### config.mk
export PLATFORM = asap7
export DESIGN_NAME = instr_encoder
export DESIGN_NICKNAME = d
export VERILOG_FILES = /design/src/rtl/instr_encoder.sv
export SDC_FILE = /design/constraint.sdc
export NUM_CORES = 1
export LEC_CHECK = 0
export BUFFER_PORTS_ARGS = -buffer_cell BUFx2_ASAP7_75t_R
export CELL_PAD_IN_SITES_DETAIL_PLACEMENT = 1
export CELL_PAD_IN_SITES_GLOBAL_PLACEMENT = 2
export CORE_ASPECT_RATIO = 0.75
export CORE_MARGIN = 1.2
export CORE_UTILIZATION = 39
export CORNER = BC
export DETAILED_ROUTE_END_ITERATION = 16
export PLACE_DENSITY_LB_ADDON = 0.1
export REMOVE_ABC_BUFFERS = 1
export SETUP_SLACK_MARGIN = 50.0
export SLEW_MARGIN = 20
export SYNTH_ARGS = -nofsm -noshare
export SYNTH_HDL_FRONTEND = slang
export SYNTH_SLANG_ARGS = --single-unit
### constraint.sdc
# times in ps, capacitances in fF
create_clock -name clk -period 460 [get_ports clk]
set_input_delay 23 -clock clk [delete_from_list [all_inputs] [get_ports clk]]
set_output_delay 23 -clock clk [all_outputs]
set_load 2 [all_outputs]
### src/rtl/instr_encoder.sv
// Packs instruction fields into 32-bit words, queues them in a 4-entry FIFO and
// streams them to instruction memory at consecutive word addresses.
module instr_encoder (
  input  logic        clk,
  input  logic        reset,
  input  logic        Start,
  input  logic [31:0] BaseAddr,
  input  logic        InValid,
  output logic        InReady,
  input  logic        InLast,
  input  logic [3:0]  Cond,
  input  logic [1:0]  Op,
  input  logic [5:0]  Funct,
  input  logic [3:0]  Rn,
  input  logic [3:0]  Rd,
  input  logic [11:0] Src2,
  input  logic [23:0] Imm24,
  output logic        MemWE,
  input  logic        MemReady,
  output logic [31:0] MemAddr,
  output logic [31:0] MemWD,
  output logic        Busy,
  output logic        Done,
  output logic        Err,
  output logic [15:0] WordCount
);

  typedef enum logic [1:0] {StIdle, StRun, StDrain, StDone} state_t;

  state_t      r_state;
  logic [31:0] r_fifo [4];
  logic [1:0]  r_rd_ptr;
  logic [1:0]  r_wr_ptr;
  logic [2:0]  r_count;
  logic [31:0] r_addr;
  logic [15:0] r_word_count;
  logic        r_err;

  logic        w_full;
  logic        w_empty;
  logic        w_xfer;
  logic        w_illegal;
  logic        w_push;
  logic        w_pop;
  logic [31:0] w_word;

  assign w_full    = (r_count == 3'd4);
  assign w_empty   = (r_count == 3'd0);
  assign InReady   = (r_state == StRun) && !w_full;
  assign w_xfer    = InValid && InReady;
  assign w_illegal = (Op == 2'b11);
  assign w_push    = w_xfer && !w_illegal;
  assign MemWE     = !w_empty && ((r_state == StRun) || (r_state == StDrain));
  assign w_pop     = MemWE && MemReady;

  // Branches carry only the top two Funct bits ahead of the 24-bit offset.
  always_comb begin
    w_word = {Cond, Op, Funct, Rn, Rd, Src2};
    if (Op == 2'b10) begin
      w_word = {Cond, 2'b10, Funct[5:4], Imm24};
    end
  end

  assign MemWD     = w_empty ? 32'd0 : r_fifo[r_rd_ptr];
  assign MemAddr   = r_addr;
  assign WordCount = r_word_count;
  assign Err       = r_err;
  assign Busy      = (r_state != StIdle);
  assign Done      = (r_state == StDone);

  always_ff @(posedge clk or posedge reset) begin
    if (reset) begin
      r_state      <= StIdle;
      r_rd_ptr     <= 2'd0;
      r_wr_ptr     <= 2'd0;
      r_count      <= 3'd0;
      r_addr       <= 32'd0;
      r_word_count <= 16'd0;
      r_err        <= 1'b0;
      for (int i = 0; i < 4; i++) begin
        r_fifo[i] <= 32'd0;
      end
    end else begin
      if (w_push) begin
        r_fifo[r_wr_ptr] <= w_word;
        r_wr_ptr         <= r_wr_ptr + 2'd1;
      end
      if (w_pop) begin
        r_rd_ptr     <= r_rd_ptr + 2'd1;
        r_addr       <= r_addr + 32'd4;
        r_word_count <= r_word_count + 16'd1;
      end
      case ({w_push, w_pop})
        2'b10:   r_count <= r_count + 3'd1;
        2'b01:   r_count <= r_count - 3'd1;
        default: r_count <= r_count;
      endcase
      if (w_xfer && w_illegal) begin
        r_err <= 1'b1;
      end

      unique case (r_state)
        StIdle: begin
          if (Start) begin
            r_state      <= StRun;
            r_addr       <= {BaseAddr[31:2], 2'b00};
            r_word_count <= 16'd0;
            r_err        <= 1'b0;
          end
        end
        StRun: begin
          if (w_xfer && InLast) begin
            r_state <= StDrain;
          end
        end
        StDrain: begin
          if (w_empty || ((r_count == 3'd1) && w_pop)) begin
            r_state <= StDone;
          end
        end
        StDone:  r_state <= StIdle;
        default: r_state <= StIdle;
      endcase
    end
  end

endmodule

==> results of run 1 <==
==> per-stage QoR <==
stage                     std cells  util, %
after global placement         1506     45.2
after floorplan                1195        -
after detailed placement       1508     45.3
final                          1653     49.4
after CTS                      1653     49.4
after global routing           1653     49.4
==> cell type report <==
class / count / area, um2 / share of cell area, %
Clock buffer: 26 / 6.59 / 3.52
Timing Repair Buffer: 303 / 23.1 / 12.3
Tie cell: 186 / 8.14 / 4.34
Tap cell: 124 / 3.62 / 1.93
Clock inverter: 5 / 0.423 / 0.226
Inverter: 124 / 5.45 / 2.91
Sequential cell: 184 / 69.8 / 37.2
Multi-Input combinational cell: 701 / 70.4 / 37.6
==> worst max-delay path, cell delays in order (launching register included) <==
cell	delay, ps
DFFASRHQNx1	58
AND2x2	28
NAND2x1	86
OA21x2	33
BUFx2	16
==> timing repair <==
action | in CTS | in global routing
endpoints found under the hold margin | 216 | 0
hold buffers | 114 | 0
setup buffers | 0 | 0
==> routing by layer <==
metal	share of wire, %	GRT usage [%]	vias up
M1	-	-	4316
M2	42	22.0	6493
M3	46	17.7	521
M4	7.1	2.84	167
M5	4.3	2.87	0
M6	0	0	0
M7	0	0	-
==> registers in the layout, summed over array words and instances (netlist names) <==
signal / count
r_wr_ptr: 2
r_state: 2
r_rd_ptr: 2
Err: 1
r_fifo: 128
WordCount: 16
MemAddr: 30
r_count: 3
==> worst max-delay path by stage <==
stage                                  from                      to  slack, ps  cells past startpoint
finish               r_count[0]$_DFFE_PP0P_                MemWD[8]        141                      4
detailed placement   r_count[0]$_DFFE_PP0P_  r_fifo[49]$_DFFE_PP0P_        168                      6
global route         r_count[0]$_DFFE_PP0P_                MemWD[1]        124                      4
floorplan           r_rd_ptr[0]$_DFFE_PP0P_                MemWD[0]         31                      2
global placement     r_count[0]$_DFFE_PP0P_  r_fifo[37]$_DFFE_PP0P_        170                      6
CTS                  r_count[0]$_DFFE_PP0P_               MemWD[17]        133                      4
==> power by group through the flow <==
stage	Combinational (mW)	Sequential (mW)	Clock, mW
after floorplan	1.42	1.31	0
after global placement	1.82	1.25	0
after detailed placement	1.83	1.25	0
after CTS	1.88	1.24	0.664
after global routing	1.97	1.26	0.682
final	1.87	1.24	0.657
==> layout by cell type, fill, tap and decap left out, types with 26 or more instances in the layout <==
cell type    Yosys  routed
AND3x1          43      43
TIEHIx1          1     184
OR3x1           26      26
AO21x1          54      54
NAND2x1        201     201
INVx1          124     123
BUFx2           73     292
DFFASRHQNx1    184     184
OA211x2         71      71
OA21x2         164     164
==> cells by family (layout without fill, tap and decap cells) <==
family / after synthesis / after routing / synth area share (%)
compound gates: 322 / 322 / 22.6
xor+xnor: 22 / 22 / 2.36
buf+inv: 200 / 458 / 7.35
flops: 184 / 184 / 46.1
other cells: 2 / 186 / 0.0578
simple gates: 357 / 357 / 21.6
==> flow_metrics.py, run 1 <==
metrics = {
    "min_path": {
        "holdPathEnd": "MemAddr[27]$_DFFE_PP0P_",
        "hold_depth": 4,
        "min_path_type": "in -> reg",
        "hold_start": "BaseAddr[27]",
    },
    "synth": {
        "synth.distinct_cells": 37,
        "yosysMostFrequentCell": "NAND2x1",
        "seq_area_frac_synth_pct": 46.1,
        "async_reset_ff_share_pct": 100,
        "synth_top_area_share_pct": 46.1,
        "ys.flop_type": "DFFASRHQNx1",
        "synth_warnings": 1,
        "syn_inst": 1087,
        "netlist_area_um2": 151,
        "synth-seq-cells": 184,
        "synthTopCellsByCount": "NAND2x1, DFFASRHQNx1, OA21x2",
        "yosys.area.top_type": "DFFASRHQNx1",
        "yosys-top-cells-area": "DFFASRHQNx1, NAND2x1, OA21x2",
        "syn_avg_cell_area_um2": 0.139,
    },
    "setup_path": {
        "worstReg2RegStart": "r_count[0]$_DFFE_PP0P_",
        "cp_max_fo": 32,
        "reg2reg_depth": 6,
        "r2r-end": "r_fifo[49]$_DFFE_PP0P_",
        "start_kind": "register",
        "reg2reg_slack_ps": 156,
        "path_class": "reg -> out",
        "arrival_ps": 296,
        "critPathRequiredTime_ps": 437,
        "crit_path_end_kind": "output port",
    },
    "sta": {
        "tns_ps": 0,
        "fin_crit_sh_pct": 69.3,
        "holdWs_ps": 2.73,
        "relSlewSlack_pct": 32.3,
        "finalWorstSetupSlack_ps": 141,
        "fin_skew_ps": 5.96,
        "hold_violations": 0,
        "rsz0062_at_grt": "no",
        "setup_violations": 0,
        "worstMarginPinSlew_ps": 216,
        "finalCriticalPeriod_ps": 319,
        "maxSlewViolCount": 0,
        "max_clock_freq_mhz": 3140,
    },
    "drt": {
        "first_pass_iters": 4,
        "vias_per_cell": 6.96,
        "routed_wl_um": 3740,
        "drtIter0Drc": 214,
        "route.m4.wl_um": 265,
        "wl_m2_um": 1590,
        "dr_wl_m3_um": 1730,
        "route.detailed.drc": 0,
        "vias": 11497,
        "ant_nets": 0,
        "wl_per_cell_um": 2.26,
    },
    "clock_tree": {
        "cts_root_buf": "BUFx8",
        "clk_path_buf_depth": 2,
        "cts_num_sinks": 184,
        "cts_buffers": 17,
        "htreeDepth": 4,
        "cts_resized": 0,
        "cts_tree": "done",
        "clk_pin_slew_ps": 11,
        "clock_latency_ps": 63,
    },
    "job": {
        "drv_cap": 0,
    },
    "grt": {
        "grt_pass1_vias": 10998,
        "overflow": 0,
        "grt_pass1_wl_um": 5840,
        "grt_usage_pct": 9.25,
        "grt_max_degree": 101,
    },
    "pwr": {
        "p_clk_share_pct": 17.5,
        "p_switching_mw": 1.33,
        "sw_frac_of_total_pct": 35.3,
        "internal_power_mw": 2.44,
        "leakage_nw": 96.6,
        "ir_worst_vdd_mv": 5.33,
        "p_seq_share_pct": 32.9,
        "power.density_nw_per_um2": 20100,
        "comb_power_share_pct": 49.6,
        "total_power_mw": 3.76,
    },
    "floorplanning": {
        "core-area_um2": 380,
        "initial_core_util_pct": 39.9,
        "rows": 62,
        "die_area_um2": 489,
        "io_pins": 179,
        "die_height_um": 19.5,
        "die_w_um": 25.1,
    },
    "finish": {
        "nets": 1611,
        "drive_gt1_share_pct": 41.9,
        "diodes": 0,
        "nFillCells": 2603,
        "fin_area_um2": 187,
        "syn_to_final_growth_pct": 23.9,
    },
    "place": {
        "numPortBuffers": 174,
        "post-dp-hpwl_um": 2420,
        "placed_area_um2": 172,
        "gp_congestion": 0.533,
        "pre_cts_ws_ps": 168,
    },
    "status": {
        "status": "complete, no violations",
    },
}
Power figures use the tool's default switching activity.
==> inputs of run 2 (changes only) <==
--- a/config.mk
+++ b/config.mk
@@ -10,7 +10,7 @@
 export CELL_PAD_IN_SITES_GLOBAL_PLACEMENT = 2
 export CORE_ASPECT_RATIO = 0.75
 export CORE_MARGIN = 1.2
-export CORE_UTILIZATION = 39
+export CORE_UTILIZATION = 35
 export CORNER = BC
 export DETAILED_ROUTE_END_ITERATION = 16
 export PLACE_DENSITY_LB_ADDON = 0.1
==> constraint.sdc (replaced) <==
# times in ps, capacitances in fF
create_clock -name clk -period 280 [get_ports clk]
set_input_delay 14 -clock clk [delete_from_list [all_inputs] [get_ports clk]]
set_output_delay 14 -clock clk [all_outputs]
set_load 2 [all_outputs]
==> flow_metrics.py, run 2 (same netlist as run 1, synthesis figures left out) <==
metrics = {
    "sta": {
        "maxSlewViolCount": 0,
        "relSlewSlack_pct": 63.3,
        "finalCriticalPeriod_ps": 241,
        "worstMarginPinSlew_ps": 117,
        "hold_violations": 0,
        "fin_crit_sh_pct": 86.0,
        "tns_ps": 0,
        "fin_skew_ps": 5.54,
        "setup_violations": 0,
        "max_clock_freq_mhz": 4150,
        "rsz0062_at_grt": "yes",
    },
    "finish": {
        "regMostFlops": "r_fifo",
        "drive_gt1_share_pct": 47.8,
        "layout_commonest_cell": "BUFx2",
        "final_cell_mix": "BUFx2, NAND2x1, DFFASRHQNx1, TIEHIx1, OA21x2",
        "diodes": 0,
        "syn_to_final_growth_pct": 35.0,
        "largest_register_ffs": 128,
        "nets": 1753,
    },
    "floorplanning": {
        "core-area_um2": 426,
        "die_w_um": 26.4,
        "rows": 66,
        "die_height_um": 20.4,
        "die_area_um2": 539,
        "initial_core_util_pct": 35.5,
        "io_pins": 179,
    },
    "drt": {
        "dr_wl_m3_um": 1990,
        "first_pass_iters": 4,
        "route.m4.wl_um": 275,
        "vias": 12303,
        "ant_nets": 0,
        "route.detailed.drc": 0,
        "vias_per_cell": 6.82,
        "routed.top_layer": "M5",
        "wl_m2_um": 1760,
        "routed_wl_um": 4190,
        "drtIter0Drc": 250,
        "wl_per_cell_um": 2.32,
    },
    "clock_tree": {
        "clk_pin_slew_ps": 11,
        "cts_num_sinks": 184,
        "clock_latency_ps": 62,
        "clk_path_buf_depth": 2,
        "cts_root_buf": "BUFx8",
        "cts_tree": "done",
        "htreeDepth": 4,
        "cts_buffers": 17,
    },
    "grt": {
        "overflow": 0,
        "grt_usage_pct": 9.26,
        "grt_max_degree": 47,
        "grt_pass1_vias": 11709,
        "grt_pass1_wl_um": 6260,
    },
    "pwr": {
        "total_power_mw": 6.81,
        "power.density_nw_per_um2": 33300,
        "ir_worst_vdd_mv": 9.38,
        "leakage_nw": 112,
    },
    "place": {
        "post-dp-hpwl_um": 2520,
        "numPortBuffers": 174,
        "gp_congestion": 0.540,
    },
    "setup_path": {
        "crit_path_end_kind": "output port",
        "path_class": "reg -> out",
        "start_kind": "register",
        "arrival_ps": 227,
        "critPathRequiredTime_ps": 266,
        "cp_max_fo": 7,
    },
    "job": {
        "drv_cap": 0,
    },
    "min_path": {
        "min_path_type": "in -> reg",
    },
    "status": {
        "status": "complete, no violations",
    },
}
[run 2: layer usage]
| layer | vias up | track usage, % |
|---|---|---|
| M1 | 4604 | - |
| M2 | 7018 | 21.8 |
| M3 | 525 | 18.4 |
| M4 | 156 | 2.53 |
| M5 | 0 | 2.46 |
| M6 | 0 | 0 |
| M7 | - | 0 |
[run 2: critical path, cell delays in order (launching register included)]
cell and delay, ps:
DFFASRHQNx1 48, BUFx6f 19, BUFx6f 15, BUFx10 17, NAND2x1 6, OA211x2 25, OA21x2 17, BUFx2 15
[run 2: where the power goes]
| group | switching (mW) | internal, mW |
|---|---|---|
| Sequential | 0.399 | 1.63 |
| Clock | 0.437 | 0.720 |
| Combinational | 1.53 | 2.09 |
[run 2: layout make-up]
| class | count | area (um2) |
|---|---|---|
| clock buffers | 26 | 6.97 |
| tie cells | 186 | 8.14 |
| clock inverters | 6 | 0.758 |
| well taps | 132 | 3.85 |
| repair buffers | 444 | 37.8 |
| inverters | 124 | 5.45 |
| fillers | 2933 | 222 |
| multi-input cells | 702 | 71.5 |
| flip-flops and latches | 184 | 69.8 |
[run 2: path summary, 6_finish.rpt]
check                                              end  cells past startpoint                    start  slack, ps
worst max-delay path                         MemWD[30]                      7  r_rd_ptr[0]$_DFFE_PP0P_         39
worst min-delay path             MemAddr[10]$_DFF_PP0_                      5             BaseAddr[10]          3
worst max register to register  r_fifo[95]$_DFFE_PP0P_                      6   r_count[0]$_DFFE_PP0P_         44
worst min register to register  WordCount[4]$_DFF_PP0_                      1   WordCount[4]$_DFF_PP0_         46
max in group asynchronous       r_fifo[23]$_DFFE_PP0P_                      6                    reset        211
min in group asynchronous       r_fifo[79]$_DFFE_PP0P_                      6                    reset         16
[run 2: metrics by stage]
stage	cell area, um2	cells	setup slack (ps)	utilization [%]	hold slack, ps
2_1_floorplan	154	1195	-140	-	16.9
6_report	204	1804	39.1	47.9	2.99
5_1_grt	204	1804	30.5	47.9	0.240
3_3_place_gp	174	1532	32.3	40.8	29.5
4_1_cts	200	1779	37.8	46.8	0.0474
3_5_place_dp	174	1532	31.4	40.8	29.6
[run 2: repair_timing]
item,4_1_cts,5_1_grt
endpoints found under the setup margin,163,112
setup buffers,12,20
endpoints found under the hold margin,189,0
pin swaps,8,26
gates cloned,8,5
gates resized for setup,37,55
hold buffers,195,0
==> inputs of run 3 (changes only) <==
--- a/config.mk
+++ b/config.mk
@@ -5,6 +5,7 @@
 export SDC_FILE = /design/constraint.sdc
 export NUM_CORES = 1
 export LEC_CHECK = 0
+export ABC_AREA = 1
 export BUFFER_PORTS_ARGS = -buffer_cell BUFx2_ASAP7_75t_R
 export CELL_PAD_IN_SITES_DETAIL_PLACEMENT = 1
 export CELL_PAD_IN_SITES_GLOBAL_PLACEMENT = 2
==> flow_metrics.py, run 3 <==
metrics = {
    "status": {
        "status": "complete, no violations",
    },
    "finish": {
        "layout.cells.non_filler": 1897,
        "fin_util_pct": 47.2,
        "seqCellArea_um2": 69.8,
        "nFillCells": 3092,
        "syn_to_final_growth_pct": 32.3,
        "final_cell_mix": "BUFx2, DFFASRHQNx1, TIEHIx1",
        "largest_register_ffs": 128,
        "diodes": 0,
        "nets": 1843,
        "regMostFlops": "r_fifo",
        "drive_gt1_share_pct": 36.7,
        "layout_commonest_cell": "BUFx2",
        "multi_input_area_um2": 83.5,
    },
    "clock_tree": {
        "cts_buffers": 17,
        "cts_tree": "done",
        "cts_num_sinks": 184,
        "clock_latency_ps": 62,
        "htreeDepth": 4,
        "clk_pin_slew_ps": 11,
        "clk_path_buf_depth": 2,
        "cts_root_buf": "BUFx8",
    },
    "setup_path": {
        "crit_slowest_cell": "DFFASRHQNx1",
        "path_cells": "NAND2x2, BUFx3, OAI21x1, NOR3x2, NAND2x2, NOR2x2, BUFx16f, NAND2x2, OAI21x1",
        "cp_max_fo": 40,
        "path_class": "reg -> reg",
        "start_kind": "register",
        "critPathRequiredTime_ps": 332,
        "max_stage_delay_ps": 50,
        "critical-path-top-delay-family": "simple AND/OR/NAND/NOR gates",
        "crit_buf_inv": 2,
        "cpMostUsedCell": "NAND2x2",
        "arrival_ps": 300,
        "crit_path_end_kind": "register",
    },
    "pwr": {
        "total_power_mw": 6.88,
        "power.density_nw_per_um2": 32000,
        "ir_worst_vdd_mv": 9.19,
        "leakage_nw": 112,
    },
    "grt": {
        "grt_usage_pct": 9.58,
        "grt_max_degree": 48,
        "grt_pass1_vias": 12381,
        "grt_pass1_wl_um": 6800,
        "overflow": 0,
    },
    "drt": {
        "routed_wl_um": 4550,
        "first_pass_iters": 3,
        "wl_per_cell_um": 2.40,
        "route.detailed.drc": 0,
        "dr_wl_m3_um": 2170,
        "drtIter0Drc": 140,
        "wl_m2_um": 1980,
        "routed.top_layer": "M5",
        "ant_nets": 0,
        "route.m4.wl_um": 258,
        "vias": 13036,
        "vias_per_cell": 6.87,
    },
    "synth": {
        "yosys.area.top_type": "DFFASRHQNx1",
        "synth_top_area_share_pct": 42.9,
        "ys.flop_type": "DFFASRHQNx1",
        "yosys-top-cells-area": "DFFASRHQNx1, AO21x1, NAND2x1",
        "seq_area_frac_synth_pct": 42.9,
        "syn_avg_cell_area_um2": 0.140,
        "yosysMostFrequentCell": "DFFASRHQNx1",
        "synth_warnings": 1,
        "async_reset_ff_share_pct": 100,
        "synth.distinct_cells": 35,
        "netlist_area_um2": 163,
        "synth-seq-cells": 184,
        "synthTopCellsByCount": "DFFASRHQNx1, AO21x1, NAND2x1",
        "syn_inst": 1163,
    },
    "sta": {
        "worstMarginPinSlew_ps": 105,
        "setup_violations": 0,
        "fin_skew_ps": 5.45,
        "max_clock_freq_mhz": 4030,
        "relSlewSlack_pct": 67.3,
        "maxSlewViolCount": 0,
        "rsz0062_at_grt": "yes",
        "finalWorstSetupSlack_ps": 31.6,
        "finalCriticalPeriod_ps": 248,
        "hold_violations": 0,
        "fin_crit_sh_pct": 88.7,
    },
    "min_path": {
        "min_path_type": "in -> reg",
    },
    "floorplanning": {
        "rows": 68,
        "die_area_um2": 575,
        "die_w_um": 27.3,
        "io_pins": 179,
        "core-area_um2": 456,
        "initial_core_util_pct": 35.6,
        "die_height_um": 21.1,
    },
    "place": {
        "numPortBuffers": 174,
        "post-dp-hpwl_um": 2870,
        "gp_congestion": 0.547,
        "dp_cells": 1613,
        "pre_cts_ws_ps": 27.5,
    },
    "job": {
        "drv_cap": 0,
    },
}
## run 3: layout make-up
type                    instances  share of cell area (%)
inverters                      81                    1.79
clock buffers                  24                    3.07
flip-flops and latches        184                    32.4
multi-input cells             819                    38.8
repair buffers                458                    17.9
tie cells                     186                    3.78
clock inverters                 7                   0.305
repair inverters                2                  0.0678
well taps                     136                    1.84
## run 3: worst paths after layout
check	from	end	slack, ps	depth (start not counted)
setup / recovery	r_count[1]$_DFFE_PP0P_	r_fifo[126]$_DFFE_PP0P_	32	9
hold / removal	BaseAddr[7]	MemAddr[7]$_DFF_PP0_	3	5
setup reg to reg	r_count[1]$_DFFE_PP0P_	r_fifo[126]$_DFFE_PP0P_	32	9
hold reg to reg	r_fifo[120]$_DFFE_PP0P_	r_fifo[120]$_DFFE_PP0P_	38	1
max in group asynchronous	reset	r_fifo[78]$_DFFE_PP0P_	200	7
min in group asynchronous	reset	r_fifo[106]$_DFFE_PP0P_	9	6
## run 3: timing repair
action                     in CTS  in global routing
pin swaps                       4                 26
setup endpoints to repair     190                127
setup buffers                  18                 17
gates cloned                    7                  4
hold endpoints to repair      200                  0
hold buffers                  207                  0
gates resized for setup        53                 73
## run 3: cell families after synthesis
kind of cell	share of synthesized area, %
simple gates	22.7
other cells	0.0538
xor+xnor	2.07
buf+inv	6.90
flops	42.9
compound gates	25.4
## run 3: power breakdown
part / internal (mW) / total [mW] / switching, mW
logic: 1.83 / 3.65 / 1.82
clock network: 0.685 / 1.12 / 0.439
registers: 1.67 / 2.11 / 0.432
## run 3: worst reg2reg max path: cells and delay by family, from the launching register on
family	cells	stage delay, ps
buffers and inverters	2	41
flip-flops	1	50
AND/OR/NAND/NOR	5	124
AO/OA/AOI/OAI	2	26
## run 3: layer usage
| layer | global-route usage (%) | up-vias |
|---|---|---|
| M4 | 2.05 | 159 |
| M7 | 0 | - |
| M2 | 23.6 | 7506 |
| M3 | 18.8 | 553 |
| M5 | 2.27 | 0 |
| M1 | - | 4818 |
| M6 | 0 | 0 |
## run 3: metrics by stage
step	hold slack [ps]	area [um2]	setup TNS, ps
floorplan	10.1	163	-22093
global placement	28.4	184	0
detailed placement	28.5	184	0
CTS	0.599	210	0
global route	1.40	215	0
finish	3.17	215	0
